[config.mk]
export PLATFORM = asap7
export DESIGN_NAME = sample_playback_ctrl
export DESIGN_NICKNAME = d
export VERILOG_FILES = /design/src/rtl/sample_playback_ctrl_pkg.sv /design/src/rtl/sample_fifo.sv /design/src/rtl/sample_playback_ctrl.sv
export SDC_FILE = /design/constraint.sdc
export NUM_CORES = 1
export LEC_CHECK = 0
export BUFFER_PORTS_ARGS = -buffer_cell BUFx2_ASAP7_75t_R
export CAP_MARGIN = 20
export CORE_AREA = 1.2 1.2 10.1 19.1
export CORNER = BC
export DETAILED_ROUTE_END_ITERATION = 6
export DIE_AREA = 0 0 11.3 20.3
export GPL_ROUTABILITY_DRIVEN = 0
export PLACE_DENSITY = 0.68
export RECOVER_POWER = 25
export SETUP_SLACK_MARGIN = 40.0
export SYNTH_ARGS = -nofsm -noshare
export SYNTH_HDL_FRONTEND = slang
export SYNTH_HIERARCHICAL = 1
export SYNTH_MINIMUM_KEEP_SIZE = 0
export SYNTH_SLANG_ARGS = --single-unit
[constraint.sdc]
# times in ps, capacitances in fF
create_clock -name clk -period 810 [get_ports clk]
set_input_delay 40.5 -clock clk [delete_from_list [all_inputs] [get_ports clk]]
set_output_delay 40.5 -clock clk [all_outputs]
set_load 0.5 [all_outputs]
[src/rtl/sample_playback_ctrl_pkg.sv]
// sample_playback_ctrl_pkg: shared widths, defaults, FSM encoding and width helper
package sample_playback_ctrl_pkg;

    localparam int DEF_DATA_W    = 13;
    localparam int DEF_PERIOD    = 5000;
    localparam int DEF_CNT_W     = 19;
    localparam int DEF_DEPTH     = 4;
    localparam int DEF_PRIME_LVL = 2;

    typedef logic [1:0] state_t;

    localparam state_t ST_IDLE  = 2'd0;
    localparam state_t ST_PRIME = 2'd1;
    localparam state_t ST_RUN   = 2'd2;

    function automatic int clog2(input int v);
        int r;
        r = 0;
        while ((1 << r) < v) r++;
        return r;
    endfunction

endpackage

[src/rtl/sample_fifo.sv]
// sample_fifo: first-word-fall-through FIFO with flush; flush beats push and pop
module sample_fifo
    import sample_playback_ctrl_pkg::*;
#(
    parameter int DATA_W = DEF_DATA_W,
    parameter int DEPTH  = DEF_DEPTH,
    localparam int AW    = clog2(DEPTH),
    localparam int LW    = AW + 1
) (
    input  logic              clk,
    input  logic              rst,
    input  logic              push,
    input  logic              pop,
    input  logic              flush,
    input  logic [DATA_W-1:0] wr_data,
    output logic              full,
    output logic              empty,
    output logic [LW-1:0]     level,
    output logic [DATA_W-1:0] head
);

    logic [DATA_W-1:0] mem_q [DEPTH];
    logic [DATA_W-1:0] mem_d [DEPTH];
    logic [AW-1:0]     rd_q, rd_d, wr_q, wr_d;
    logic [LW-1:0]     level_q, level_d;
    logic              do_push, do_pop;

    assign full    = level_q == LW'(DEPTH);
    assign empty   = level_q == '0;
    assign level   = level_q;
    assign head    = mem_q[rd_q];
    assign do_push = push && !full && !flush;
    assign do_pop  = pop && !empty && !flush;

    // next storage, pointers and occupancy; pointers wrap naturally (DEPTH is 2**AW)
    always_comb begin
        mem_d = mem_q;
        if (do_push) mem_d[wr_q] = wr_data;
        rd_d    = flush ? '0 : rd_q + AW'(do_pop);
        wr_d    = flush ? '0 : wr_q + AW'(do_push);
        level_d = flush ? '0 : level_q + LW'(do_push) - LW'(do_pop);
    end

    // state registers; reset also clears stored samples
    always_ff @(posedge clk or posedge rst) begin
        if (rst) begin
            mem_q   <= '{default: '0};
            rd_q    <= '0;
            wr_q    <= '0;
            level_q <= '0;
        end else begin
            mem_q   <= mem_d;
            rd_q    <= rd_d;
            wr_q    <= wr_d;
            level_q <= level_d;
        end
    end

endmodule

[src/rtl/sample_playback_ctrl.sv]
// sample_playback_ctrl: paces queued samples to the DAC at a fixed period, flags underruns
module sample_playback_ctrl
    import sample_playback_ctrl_pkg::*;
#(
    parameter int DATA_W    = DEF_DATA_W,
    parameter int PERIOD    = DEF_PERIOD,
    parameter int CNT_W     = DEF_CNT_W,
    parameter int DEPTH     = DEF_DEPTH,
    parameter int PRIME_LVL = DEF_PRIME_LVL,
    localparam int LW       = clog2(DEPTH) + 1
) (
    input  logic              clk,
    input  logic              rst,
    input  logic              en_play,
    input  logic              flush,
    input  logic [DATA_W-1:0] in_data,
    input  logic              in_valid,
    output logic              in_ready,
    output logic [DATA_W-1:0] dac_data,
    output logic              dac_strobe,
    output logic              underrun,
    output logic [LW-1:0]     fifo_level
);

    logic              full, empty, push, pop, slot;
    logic [DATA_W-1:0] head;
    state_t            st_q, st_d;
    logic [CNT_W-1:0]  cnt_q, cnt_d;
    logic [DATA_W-1:0] dac_q, dac_d;
    logic              strobe_q, strobe_d;
    logic              und_q, und_d;
    logic              en_q, en_d;

    // ready is purely FIFO space this cycle; a same-cycle pop never opens it
    assign in_ready   = !full && !flush;
    assign push       = in_valid && in_ready;
    assign slot       = st_q == ST_RUN && en_play && cnt_q == CNT_W'(PERIOD - 1);
    assign pop        = slot && !flush;
    assign dac_data   = dac_q;
    assign dac_strobe = strobe_q;
    assign underrun   = und_q;

    sample_fifo #(
        .DATA_W (DATA_W),
        .DEPTH  (DEPTH)
    ) u_fifo (
        .clk     (clk),
        .rst     (rst),
        .push    (push),
        .pop     (pop),
        .flush   (flush),
        .wr_data (in_data),
        .full    (full),
        .empty   (empty),
        .level   (fifo_level),
        .head    (head)
    );

    // playback FSM, period counter, output slot and sticky underrun
    always_comb begin
        st_d     = !en_play ? ST_IDLE
                 : st_q == ST_RUN ? ST_RUN
                 : (st_q == ST_PRIME && fifo_level >= LW'(PRIME_LVL)) ? ST_RUN
                 : ST_PRIME;
        cnt_d    = (st_q == ST_RUN && en_play && !slot) ? cnt_q + CNT_W'(1) : '0;
        strobe_d = slot;
        dac_d    = (slot && !empty && !flush) ? head : dac_q;
        und_d    = (en_q && !en_play) ? 1'b0 : und_q | (slot && (empty || flush));
        en_d     = en_play;
    end

    // controller registers
    always_ff @(posedge clk or posedge rst) begin
        if (rst) begin
            st_q     <= ST_IDLE;
            cnt_q    <= '0;
            dac_q    <= '0;
            strobe_q <= 1'b0;
            und_q    <= 1'b0;
            en_q     <= 1'b0;
        end else begin
            st_q     <= st_d;
            cnt_q    <= cnt_d;
            dac_q    <= dac_d;
            strobe_q <= strobe_d;
            und_q    <= und_d;
            en_q     <= en_d;
        end
    end

endmodule

# Word level (Yosys, flattened, before mapping)
# Cells that the tools add are included.
[word_totals]
regBits = 96
in_bits = 18
[op_classes]
addsub = 5
magnitude_cmp = 4
n_eq_ne = 4
mux = 14
bitwise = 3
n_reduce_logical = 23
[ops]
columns = ["operator", "count"]
rows = [
  ["52-bit bitwise mux", 1],
  ["13-bit two-way mux", 3],
  ["13-bit binary-select mux with 2-bit select", 1],
  ["13-bit demux with 2-bit select", 1],
  ["19-bit by 1-bit adder with 19-bit output (second input constant)", 1],
  ["19-bit by 13-bit equality test with 1-bit output (second input constant)", 1],
  ["19-bit two-way mux", 1],
  ["1-bit logical AND", 16],
  ["2-bit two-way mux", 5],
  ["3-bit >= comparator (second input constant)", 2],
  ["2-bit NOT with 3-bit output", 2],
  ["1-bit zero test", 5],
  ["2-bit by 1-bit adder with 2-bit output", 2],
  ["3-bit by 1-bit adder with 3-bit output", 1],
  ["3-bit equality test (second input constant)", 1],
  ["3-bit by 2-bit >= comparator with 1-bit output (second input constant)", 1],
  ["3-bit zero test", 1],
  ["3-bit by 1-bit < comparator with 1-bit output (second input constant)", 1],
  ["3-bit two-way mux", 1],
  ["3-bit by 1-bit subtractor with 3-bit output", 1],
  ["2-bit by 1-bit equality test with 1-bit output (second input constant)", 1],
  ["2-bit equality test (second input constant)", 1],
  ["1-bit logical OR", 1],
  ["1-bit two-way mux", 1],
  ["1-bit bitwise OR", 1],
]

# Longest topological paths before layout
# Gate-level depths: netlist of the first run.
[logic_depth]
ltp_word = 9
depth_mapped = 14
mapped_depth_nobuf = 12

# Modules after synthesis
# Netlist of the first run, hierarchy kept.
[modules_own_cells]
columns = ["mod", "n_inst", "cells_per_inst", "area_per_inst_um2", "seq_area_each_um2"]
rows = [
  ["sample_fifo", 1, 349, 47.852, 22.366],
  ["sample_playback_ctrl", 1, 185, 27.775, 14.026],
]

# Least setup slack after synthesis of the first run
# No wires, ideal clock.
[synth_path]
path_kind = "register to register"
startpoint = "reg cnt_q[5]"
endpoint = "reg u_fifo.level_q[2] (netlist: u_fifo/level[2])"
setup_time_ps = 14.6
arrival_ps = 286.8
path_slack_ps = 508.6
stages_incl_launch_ff = 14
period_less_slack_ps = 301.4
cell_sequence = "DFFASRHQNx1 -> BUFx2 -> AND4x1 -> AND3x1 -> AND3x1 -> AND4x1 -> INVx1 -> OR3x2 -> NOR2x1 -> OAI21x1 -> FAx1 -> XNOR2x2 -> XNOR2x2 -> AND2x2"
[synth_between]
elab_chain_cells = 7
[synth_lines]
columns = ["item", "line_no", "source"]
rows = [
  ["from (decl)", "sample_playback_ctrl.sv:28", "logic [CNT_W-1:0] cnt_q, cnt_d;"],
  ["from (signal assigned)", "sample_playback_ctrl.sv:83", "cnt_q <= cnt_d;"],
  ["19-bit by 13-bit equality test with 1-bit output", "sample_playback_ctrl.sv:37", "assign slot = st_q == ST_RUN && en_play && cnt_q == CNT_W'(PERIOD - 1);"],
  ["1-bit logical AND", "sample_playback_ctrl.sv:37", ""],
  ["1-bit logical AND", "sample_playback_ctrl.sv:38", "assign pop = slot && !flush;"],
  ["via pop", "sample_playback_ctrl.sv:25", "logic full, empty, push, pop, slot;"],
  ["1-bit logical AND (2 in series)", "sample_fifo.sv:33", "assign do_pop = pop && !empty && !flush;"],
  ["3-bit by 1-bit subtractor with 3-bit output", "sample_fifo.sv:41", "level_d = flush ? '0 : level_q + LW'(do_push) - LW'(do_pop);"],
  ["3-bit two-way mux", "sample_fifo.sv:41", ""],
  ["via u_fifo.level_d[2]", "sample_fifo.sv:25", "logic [LW-1:0] level_q, level_d;"],
  ["to (signal assigned)", "sample_fifo.sv:55", "level_q <= level_d;"],
  ["to (decl)", "sample_fifo.sv:25", ""],
]
# The timed path passes the listed nets, and every way through them passes these cells.
# A chain may end at the register's enable or synchronous reset.

# Worst setup path after layout of the first run
[layout_path]
startpoint = "reg u_fifo.level_q[0] (netlist: u_fifo/level[0])"
endpoint = "reg u_fifo.level_q[2] (netlist: u_fifo/level[2])"
[layout_between]
elab_chain_cells = 9
[layout_lines]
columns = ["item", "line_no", "source"]
rows = [
  ["3-bit equality test", "sample_fifo.sv:28", "assign full = level_q == LW'(DEPTH);"],
  ["via full", "sample_playback_ctrl.sv:25", ""],
  ["1-bit zero test", "sample_playback_ctrl.sv:35", "assign in_ready = !full && !flush;"],
  ["1-bit logical AND", "sample_playback_ctrl.sv:35", ""],
  ["1-bit logical AND", "sample_playback_ctrl.sv:36", "assign push = in_valid && in_ready;"],
  ["via push", "sample_playback_ctrl.sv:25", ""],
  ["1-bit logical AND (2 in series)", "sample_fifo.sv:32", "assign do_push = push && !full && !flush;"],
  ["3-bit by 1-bit adder with 3-bit output", "sample_fifo.sv:41", ""],
  ["3-bit by 1-bit subtractor with 3-bit output", "sample_fifo.sv:41", ""],
  ["3-bit two-way mux", "sample_fifo.sv:41", ""],
  ["via u_fifo.level_d[2]", "sample_fifo.sv:25", ""],
]
# The timed path passes the listed nets, and every way through them passes these cells.

==> flow_metrics.env, run 1 <==
export IMPL_clk_path_buf_depth=2
export IMPL_drtPass1Iterations=4
export IMPL_clock_latency_ps=51
export IMPL_drive_gt1_share_pct=27.7
export IMPL_synth_flop_cell="DFFASRHQNx1"
export IMPL_rsz0062_at_grt="no"
export IMPL_pwr_share_clk_pct=28.1
export IMPL_r2r_start="u_fifo/level[0]"
export IMPL_via_per_inst=6.44
export IMPL_crit_path_frequent_cell="NOR2x1"
export IMPL_die_h_um=20.3
export IMPL_ant_nets=0
export IMPL_p_total_w=0.000366
export IMPL_grt_pass1_vias=4737
export IMPL_row_count=65
export IMPL_post_route_period_util_pct=43.0
export IMPL_worstHoldPathCells=2
export IMPL_report_final_hold_viol_count=0
export IMPL_crit_required_ps=846
export IMPL_endpoint_kind="flip-flop"
export IMPL_cts_htree_levels=3
export IMPL_max_cap_violations=0
export IMPL_port_buffers=36
export IMPL_cts_resized=0
export IMPL_outcome="completed"
export IMPL_power_density_mw_per_mm2=4340
export IMPL_clkSinkCount=96
export IMPL_core_area_um2=155
export IMPL_slowest_stage="OA211x2"
export IMPL_numCtsBuffers=9
export IMPL_critPathBufInv=0
export IMPL_syn_area_per_cell_um2=0.142
export IMPL_synthToLayoutAreaGrowth_pct=11.4
export IMPL_swShare_pct=32.4
export IMPL_max_freq_ghz=2.87
export IMPL_p_leak_nw=38.4
export IMPL_hold_path_class="primary input to flip-flop"
export IMPL_grt_overflow=0
export IMPL_final_nets=664
export IMPL_seq_power_share_pct=45.4
export IMPL_ys_warn_count=33
export IMPL_internal_power_w=0.000247
export IMPL_synth_area_um2=75.6
export IMPL_grt_max_degree=60
export IMPL_grt_use_total_pct=8.03
export IMPL_rr_endpoint="u_fifo/level[2]"
export IMPL_start_util_pct=48.7
export IMPL_synthCells=534
export IMPL_drt_iter0_drc=142
export IMPL_drt_total_wl_um=1460
export IMPL_report_final_slew_viol_count=0
export IMPL_die_w_um=11.3
export IMPL_crit_type="flip-flop to flip-flop"
export IMPL_grt_pass1_wl_um=2350
export IMPL_crit_family="simple AND/OR/NAND/NOR gates"
export IMPL_final_setup_skew_ps=4.44
export IMPL_cts_tree="built"
export IMPL_crit_chain="NAND2x2 > NOR2x1 > NOR2x1 > AND2x2 > OA211x2 > NOR2x1 > OAI21x1 > FAx1 > XNOR2x2 > XNOR2x2 > AND2x2"
export IMPL_whs_endpoint="en_q"
export IMPL_path_max_fanout=59
export IMPL_ff2ff_path_depth=11
export IMPL_ios=37
export IMPL_r2r_slack_ps=462
export IMPL_wire_per_inst_um=1.87
export IMPL_vdd_ir_drop_max_mv=1.25
export IMPL_seq_area_frac_synth_pct=48.1
export IMPL_hold_path_startpoint="en_play"
export IMPL_slew_headroom_pct=30.8
export IMPL_slowest_delay_ps=75
export IMPL_async_flop_share_pct=100
export IMPL_setup_viol=0
export IMPL_cts_root_buf="BUFx4"
export IMPL_dp_hpwl_um=1030
export IMPL_p_sw_w=0.000119
export IMPL_ys_types=35
export IMPL_combPwrFrac_pct=26.6
export IMPL_cts_setup_buffers=0
export IMPL_clk_pin_slew_ps=21
export IMPL_drc=0
export IMPL_cp_start_kind="flip-flop"
export IMPL_dieArea_um2=229
export IMPL_vias=5017
export IMPL_layout_min_cycle_time_ps=348
export IMPL_tns_ps=0
export IMPL_critPathArrivalTime_ps=385
export IMPL_ys_ff_latch=96
export IMPL_tightest_slew_ps=221
export IMPL_insertedDiodeCount=0
cell families after synthesis:
group	share of synthesized area [%]
AO/OA/AOI/OAI	23.3
AND/OR/NAND/NOR	15.7
buffers and inverters	10.3
flip-flops	48.1
XOR/XNOR	2.12
other	0.116
adder cells (fa/ha/maj)	0.270
cell usage in the layout (no fill, tap or decap):
master / instances
AOI21x1: 2
XNOR2x2: 6
BUFx12f: 1
OR2x2: 4
AND3x1: 18
NOR2x1: 20
BUFx3: 1
TIEHIx1: 96
AO21x1: 80
AND3x2: 1
OA21x2: 71
OR3x2: 1
OR4x1: 4
AND5x1: 2
INVx4: 2
BUFx2: 38
INVx5: 1
NOR3x1: 2
OA22x2: 1
BUFx4: 9
OR4x2: 1
BUFx8: 2
OAI21x1: 8
FAx1: 1
INVx3: 2
AND4x1: 4
XOR2x2: 4
OR3x1: 11
OR5x1: 15
NAND3x1: 1
AND2x2: 16
NAND2x1: 24
NAND2x2: 1
DFFASRHQNx1: 96
INVx1: 85
OA211x2: 18
worst max path at each step:
| stage | depth (start not counted) | slack [ps] | from | endpoint |
|---|---|---|---|---|
| after global placement | 11 | 468 | u_fifo/level[0] | u_fifo/level[2] |
| after CTS | 11 | 458 | u_fifo/level[0] | u_fifo/level[2] |
| after detailed placement | 11 | 463 | u_fifo/level[0] | u_fifo/level[2] |
| after floorplan | 13 | 509 | cnt_q[5] | u_fifo/level[2] |
| final | 11 | 462 | u_fifo/level[0] | u_fifo/level[2] |
| after global routing | 11 | 451 | u_fifo/level[0] | u_fifo/level[2] |
power groups by stage:
stage	clock network (W)	logic (W)	registers, W
floorplan	0	0.0000890	0.000169
global placement	0	0.0000952	0.000170
detailed placement	0	0.0000961	0.000170
CTS	0.000104	0.0000968	0.000166
global route	0.000109	0.000102	0.000167
finish	0.000103	0.0000972	0.000166
synthesized netlist by cell type, types with 3 or more instances:
cell,count,area [um2]
AND2x2,16,1.40
AND3x1,18,1.57
OR3x1,11,0.962
OA211x2,18,2.10
BUFx3,3,0.262
OA21x2,71,7.25
DFFASRHQNx1,96,36.4
OAI21x1,8,0.933
OR5x1,15,1.75
OR4x1,4,0.408
XNOR2x2,6,0.962
NOR2x1,20,1.75
XOR2x2,4,0.642
NAND2x1,24,2.10
BUFx2,19,1.39
BUFx12f,6,1.57
AO21x1,80,7.00
OR2x2,4,0.350
INVx1,85,3.72
BUFx6f,3,0.437
AND4x1,4,0.408
worst register-to-register path: cells and delay by family (launching register included):
family / cells / stage delay, ps
AND/OR/NAND/NOR: 6 / 118
XOR/XNOR: 2 / 45
adder cells (fa/ha/maj): 1 / 18
AO/OA/AOI/OAI: 2 / 96
flip-flops: 1 / 57
layout make-up:
cell class,count,area [um2]
clock buffers,11,1.27
clock inverters,4,0.350
fillers,835,71.2
inverters,86,3.79
multi-input cells,316,31.3
flip-flops and latches,96,36.4
well taps,130,3.79
tie cells,96,4.20
repair buffers,40,3.12
routing by layer:
metal,vias to the layer above,wire (um),global-route usage (%)
M1,1908,-,-
M2,2832,466,15.3
M3,250,863,19.2
M4,27,94,1.80
M5,0,33,2.15
M6,0,0,0
M7,-,0,0
sequential cells by signal, summed over array words and instances, names as in the netlist, 2 cells and up:
register      flops
dac_data         13
u_fifo/level      3
u_fifo/wr_q       2
u_fifo/rd_q       2
st_q              2
u_fifo/mem_q     52
cnt_q            19
stage by stage:
| stage | cell area (um2) | util (%) | instances | setup slack (ps) | hold WS (ps) |
|---|---|---|---|---|---|
| 2_1_floorplan | 79.7 | - | 628 | 509 | 30.5 |
| 3_3_place_gp | 82.3 | 53.0 | 762 | 468 | 41.8 |
| 6_report | 84.3 | 54.2 | 779 | 462 | 4.29 |
| 3_5_place_dp | 82.3 | 53.0 | 762 | 463 | 42.9 |
| 5_1_grt | 84.3 | 54.2 | 779 | 451 | 0.959 |
| 4_1_cts | 84.0 | 54.1 | 778 | 458 | 2.28 |
what timing repair did:
item	in CTS	in global routing
setup endpoints to repair	0	0
hold endpoints to repair	1	0
hold buffers	1	0
(Power assumes the default switching activity.)
==> inputs of run 2 (changes only) <==
- ABC_AREA: not set -> 1
- CORE_AREA: 1.2 1.2 10.1 19.1 -> 1.2 1.2 10.4 19.7
- DIE_AREA: 0 0 11.3 20.3 -> 0 0 11.6 20.9
- clock period: 810 -> 350 ps (I/O delays scaled with it)
==> run 2 against run 1 <==
Net effect: non-clock buffer count grew 43; worst hold slack got worse by 3.7 ps; first-iteration DRC count decreased by 42%; final area is 11% higher; die area up 5.7%; area after synthesis up 7.3%; synthesized cell count stayed put; power is 110% higher; highest routed layer unchanged.
==> flow_metrics.env, run 2 <==
export IMPL_outcome="completed"
export IMPL_synth_area_um2=81.1
export IMPL_grt_pass1_vias=5055
export IMPL_grt_pass1_wl_um=2480
export IMPL_report_final_slew_viol_count=0
export IMPL_regMostFlops="u_fifo/mem_q"
export IMPL_report_final_hold_viol_count=0
export IMPL_r2r_slack_ps=52
export IMPL_critPathBufInv=2
export IMPL_crit_required_ps=387
export IMPL_layout_commonest_cell="AO21x1"
export IMPL_cp_start_kind="flip-flop"
export IMPL_rsz0062_at_grt="no"
export IMPL_crit_chain="NOR2x2 > NAND3x2 > NOR3x1 > NAND2x2 > NOR2x1 > INVx1 > NOR2x1 > OAI21x1 > XOR2x2 > AND2x2 > INVx1 > FAx1 > NAND2x1 > AND2x2 > OA21x2"
export IMPL_synth_area_leaders="DFFASRHQNx1 45%, AO21x1 12%, OAI21x1 10%, NOR2x1 4.4%, NAND2x1 3.8%"
export IMPL_cts_tree="built"
export IMPL_row_count=67
export IMPL_die_w_um=11.6
export IMPL_critical_path_depth=15
export IMPL_insertedDiodeCount=0
export IMPL_p_leak_nw=44.2
export IMPL_grt_overflow=0
export IMPL_cts_root_buf="BUFx4"
export IMPL_core_area_um2=165
export IMPL_start_util_pct=49.1
export IMPL_yosys_top_cells_count="108 x AO21x1, 96 x DFFASRHQNx1, 73 x OAI21x1"
export IMPL_drtPass1Iterations=4
export IMPL_slowest_stage="DFFASRHQNx1"
export IMPL_ant_nets=0
export IMPL_rr_endpoint="u_fifo/level[2]"
export IMPL_ys_warn_count=33
export IMPL_syn_area_per_cell_um2=0.152
export IMPL_ios=37
export IMPL_via_per_inst=6.17
export IMPL_final_cell_mix="108 x AO21x1, 96 x DFFASRHQNx1, 96 x TIEHIx1"
export IMPL_largest_reg_flops=52
export IMPL_post_route_period_util_pct=85.0
export IMPL_grt_max_degree=60
export IMPL_drt_total_wl_um=1520
export IMPL_ys_types=35
export IMPL_seq_area_frac_synth_pct=44.9
export IMPL_crit_type="flip-flop to flip-flop"
export IMPL_final_setup_skew_ps=3.87
export IMPL_max_freq_ghz=3.36
export IMPL_layout_min_cycle_time_ps=298
export IMPL_tightest_slew_ps=213
export IMPL_tns_ps=0
export IMPL_clock_latency_ps=50
export IMPL_finalWorstSetupSlack_ps=52.5
export IMPL_final_nets=712
export IMPL_port_buffers=36
export IMPL_cts_htree_levels=3
export IMPL_place_worst_setup_slack_ps=49.0
export IMPL_async_flop_share_pct=100
export IMPL_post_synth_top_count_cell="AO21x1"
export IMPL_final_util_pct=56.6
export IMPL_multi_input_area_um2=38.3
export IMPL_slowest_delay_ps=53
export IMPL_path_max_fanout=7
export IMPL_synth_top_cell_area_share_pct=44.9
export IMPL_yosys_area_top_type="DFFASRHQNx1"
export IMPL_vdd_ir_drop_max_mv=3.04
export IMPL_synthToLayoutAreaGrowth_pct=15.2
export IMPL_drive_gt1_share_pct=23.8
export IMPL_synthCells=534
export IMPL_nFillCells=886
export IMPL_wire_per_inst_um=1.83
export IMPL_slew_headroom_pct=33.6
export IMPL_cts_resized=0
export IMPL_clk_path_buf_depth=2
export IMPL_max_cap_violations=0
export IMPL_crit_start="cnt_q[0]"
export IMPL_die_h_um=20.9
export IMPL_dp_hpwl_um=1120
export IMPL_endpoint_kind="flip-flop"
export IMPL_crit_family="simple AND/OR/NAND/NOR gates"
export IMPL_dieArea_um2=242
export IMPL_grt_use_total_pct=7.99
export IMPL_hold_path_class="primary input to asynchronous set/reset pin"
export IMPL_ff2ff_path_depth=15
export IMPL_critPathArrivalTime_ps=335
export IMPL_power_density_mw_per_mm2=8370
export IMPL_vias=5130
export IMPL_r2r_start="cnt_q[0]"
export IMPL_clk_pin_slew_ps=21
export IMPL_synth_flop_cell="DFFASRHQNx1"
export IMPL_numCtsBuffers=9
export IMPL_register_area_um2=36.4
export IMPL_drt_iter0_drc=83
export IMPL_setup_viol=0
export IMPL_ys_ff_latch=96
export IMPL_drc=0
export IMPL_clkSinkCount=96
[run 2: changes by cell type after synthesis, sizes merged, moves of 26 or more]
cell	previous run	this run
NOR2	20	48
INV	86	58
NAND2	25	51
OA21	71	1
AO21	80	108
OAI21	8	73
[run 2: repair_timing]
item                                    in CTS  in global routing
hold endpoints to repair                    58                  0
endpoints found under the setup margin       0                  1
setup buffers                                0                  5
hold buffers                                31                  0
[run 2: cell type report]
type                    instances  share of cell area (%)
inverters                      58                    2.90
tie cells                      96                    4.49
multi-input cells             349                    41.0
clock buffers                  12                    1.39
well taps                     134                    4.18
clock inverters                 4                   0.359
flip-flops and latches         96                    38.9
repair buffers                 83                    6.77
[run 2: worst reg2reg max path, stage delays in order, from the launching register on]
cell	delay, ps
DFFASRHQNx1	53
NOR2x2	25
NAND3x2	21
NOR3x1	18
NAND2x2	13
NOR2x1	8
INVx1	9
NOR2x1	11
OAI21x1	14
XOR2x2	25
AND2x2	17
INVx1	9
FAx1	18
NAND2x1	14
AND2x2	15
OA21x2	15
[run 2: worst max-delay path by stage]
stage                       to  slack, ps
6_report       u_fifo/level[2]         52
5_1_grt        u_fifo/level[2]         40
4_1_cts        u_fifo/level[2]         45
3_5_place_dp   u_fifo/level[2]         49
3_3_place_gp   u_fifo/level[2]         51
2_1_floorplan  u_fifo/level[2]         41
[run 2: power by group]
part	switching (W)	internal [W]	total [W]
Combinational	0.0000949	0.0000736	0.000169
Sequential	0.0000223	0.000355	0.000377
Clock	0.000142	0.0000949	0.000237
Total	0.000259	0.000523	0.000782
[run 2: logic make-up after synthesis]
group	after synthesis	share of synthesized area (%)
AOI/OAI and AO/OA	192	23.7
and+or+nand+nor	145	21.1
DFF	96	44.9
buffers and inverters	87	7.84
xor gates and xnor gates	11	2.17
other	2	0.108
adders and majority gates	1	0.252
[run 2: routing by layer]
layer	vias to the layer above	track usage [%]	routed length, um
M1	1954	-	-
M6	0	0	0
M7	-	0	0
M3	231	20.1	948
M2	2909	14.1	441
M5	0	2.25	39
M4	36	1.62	92
[run 2: stage by stage]
step | cell area (um2) | total power, W | hold slack, ps | cells
2_1_floorplan | 85.2 | 0.000530 | 7.53 | 628
3_3_place_gp | 89.1 | 0.000544 | 23.2 | 780
3_5_place_dp | 89.1 | 0.000548 | 23.5 | 780
4_1_cts | 93.0 | 0.000785 | 1.64 | 827
5_1_grt | 93.5 | 0.000807 | 2.70 | 832
6_report | 93.5 | 0.000782 | 0.592 | 832
==> inputs of run 3 (changes only) <==
- CORE_AREA: 1.2 1.2 10.4 19.7 -> 1.2 1.2 9.5 17.9
- DIE_AREA: 0 0 11.6 20.9 -> 0 0 10.7 19.1
- PLACE_DENSITY: 0.68 -> 0.8
==> run 3 against run 2 <==
Net effect: routed wire length down 6.8%; global-route usage rose by 0.89 points; die area decreased by 16%; sequential power about the same; first-iteration DRC count increased by 55%; combinational power about the same; critical path depth grew 1; final area is 1.1% higher; largest power group unchanged; worst hold slack better by 0.79 ps; count of clock-buffer cells in the layout decreased by 2; highest routed layer unchanged.
==> flow_metrics.env, run 3 (synthesis gave the netlist of run 2 again) <==
export IMPL_outcome="completed"
export IMPL_vias=5181
export IMPL_die_w_um=10.7
export IMPL_dieArea_um2=204
export IMPL_crit_chain="NAND2x1 > NOR2x2 > NAND2x1 > NOR2x1 > NAND2x2 > NOR2x1 > INVx1 > NOR2x1 > OAI21x1 > XOR2x2 > AND2x2 > INVx1 > FAx1 > NAND2x1 > AND2x2 > OA21x2"
export IMPL_synthToLayoutAreaGrowth_pct=16.4
export IMPL_cts_tree="built"
export IMPL_final_setup_skew_ps=5.16
export IMPL_crit_type="flip-flop to flip-flop"
export IMPL_m2_length_um=470
export IMPL_path_max_fanout=4
export IMPL_wl_m3_um=774
export IMPL_regMostFlops="u_fifo/mem_q"
export IMPL_cts_root_buf="BUFx4"
export IMPL_final_cell_mix="108 x AO21x1, 96 x DFFASRHQNx1, 96 x TIEHIx1"
export IMPL_multi_input_area_um2=38.3
export IMPL_drtPass1Iterations=5
export IMPL_max_cap_violations=0
export IMPL_die_h_um=19.1
export IMPL_place_area_um2=88.8
export IMPL_clk_pin_slew_ps=25
export IMPL_dp_hpwl_um=967
export IMPL_report_final_hold_viol_count=0
export IMPL_post_route_period_util_pct=85.0
export IMPL_cts_htree_levels=3
export IMPL_grt_pass1_vias=4869
export IMPL_max_freq_ghz=3.36
export IMPL_dpl_cell_count=767
export IMPL_rsz0062_at_grt="no"
export IMPL_clock_latency_ps=51
export IMPL_endpoint_kind="flip-flop"
export IMPL_layout_min_cycle_time_ps=298
export IMPL_vdd_ir_drop_max_mv=2.57
export IMPL_start_util_pct=60.0
export IMPL_slew_headroom_pct=45.5
export IMPL_hold_path_class="primary input to flip-flop"
export IMPL_critPathArrivalTime_ps=334
export IMPL_grt_pass1_wl_um=2370
export IMPL_crit_family="simple AND/OR/NAND/NOR gates"
export IMPL_drt_iter0_drc=129
export IMPL_ant_nets=0
export IMPL_p_total_w=0.000805
export IMPL_drt_total_wl_um=1420
export IMPL_crit_required_ps=386
export IMPL_p_leak_nw=45.0
export IMPL_clk_path_buf_depth=2
export IMPL_power_density_mw_per_mm2=8530
export IMPL_grt_use_total_pct=8.87
export IMPL_report_final_slew_viol_count=0
export IMPL_grt_max_degree=38
export IMPL_fin_cells=825
export IMPL_slowest_delay_ps=57
export IMPL_layout_commonest_cell="AO21x1"
export IMPL_ios=37
export IMPL_cp_start_kind="flip-flop"
export IMPL_critPathBufInv=2
export IMPL_drc=0
export IMPL_largest_reg_flops=52
export IMPL_tns_ps=0
export IMPL_port_buffers=36
export IMPL_clkSinkCount=96
export IMPL_register_area_um2=36.4
export IMPL_via_per_inst=6.28
export IMPL_final_nets=717
export IMPL_numCtsBuffers=9
export IMPL_final_util_pct=69.9
export IMPL_insertedDiodeCount=0
export IMPL_tightest_slew_ps=174
export IMPL_cts_resized=0
export IMPL_drive_gt1_share_pct=24.3
export IMPL_core_area_um2=135
export IMPL_nFillCells=691
export IMPL_fin_area_um2=94.4
export IMPL_wire_per_inst_um=1.72
export IMPL_row_count=61
export IMPL_slowest_stage="DFFASRHQNx1"
export IMPL_setup_viol=0
export IMPL_grt_overflow=0
export IMPL_routed_wl_m4_um=143
## run 3: changes by cell type in the layout (fill, tap and decap cells not counted)
cell,before,now
INVx4,4,1
CKINVDCx5p33,0,2
INVx3,2,1
CKINVDCx6p67,0,1
INVx5,0,3
BUFx6f,1,3
BUFx3,14,15
## run 3: worst reg2reg max path, delay by kind of cell, from the launching register on
kind,cells,stage delay (ps)
compound gates,2,29
fa+ha+maj,1,18
buf+inv,2,18
xor+xnor,1,25
flops,1,57
simple gates,10,136
## run 3: area by class of cell
cell class	instances	area share, %
tie cells	96	4.45
clock buffers	10	1.22
multi-input cells	349	40.5
clock inverters	6	1.37
inverters	58	2.87
repair buffers	88	7.26
well taps	122	3.77
flip-flops and latches	96	38.5
## run 3: power breakdown
part           switching [W]  internal [W]  total [W]  leakage [nW]
logic              0.0000962     0.0000743   0.000171          32.7
clock network       0.000161     0.0000978   0.000259          1.46
registers          0.0000217      0.000354   0.000376          10.9
total               0.000279      0.000526   0.000805          45.0
## run 3: timing repair
| item | in CTS | in global routing |
|---|---|---|
| hold buffers | 29 | 3 |
| setup buffers | 0 | 8 |
| setup endpoints to repair | 0 | 1 |
| hold endpoints to repair | 58 | 7 |
## run 3: routing by layer
metal / part of all wire, % / GRT usage, %
M3: 55 / 18.9
M5: 2.0 / 2.14
M7: 0 / 0
M4: 10 / 1.93
M6: 0 / 0
M2: 33 / 20.3
## run 3: path summary, 6_finish.rpt
path	startpoint	end	slack (ps)	depth (start not counted)
setup / recovery	cnt_q[14]	u_fifo/level[2]	52	16
hold / removal	in_data[7]	u_fifo/mem_q[7]	1	4
setup reg to reg	cnt_q[14]	u_fifo/level[2]	52	16
hold reg to reg	underrun	underrun	42	1
max in group asynchronous	rst	u_fifo/mem_q[47]	253	4
min in group asynchronous	rst	cnt_q[5]	6	5
## run 3: metrics by stage
stage | setup WS [ps] | hold slack (ps)
after CTS | 42.6 | 0.379
after global routing | 40.2 | 0.786
after global placement | 52.4 | 23.0
after detailed placement | 47.6 | 23.2
after floorplan | 41.3 | 7.53
final | 52.5 | 1.38
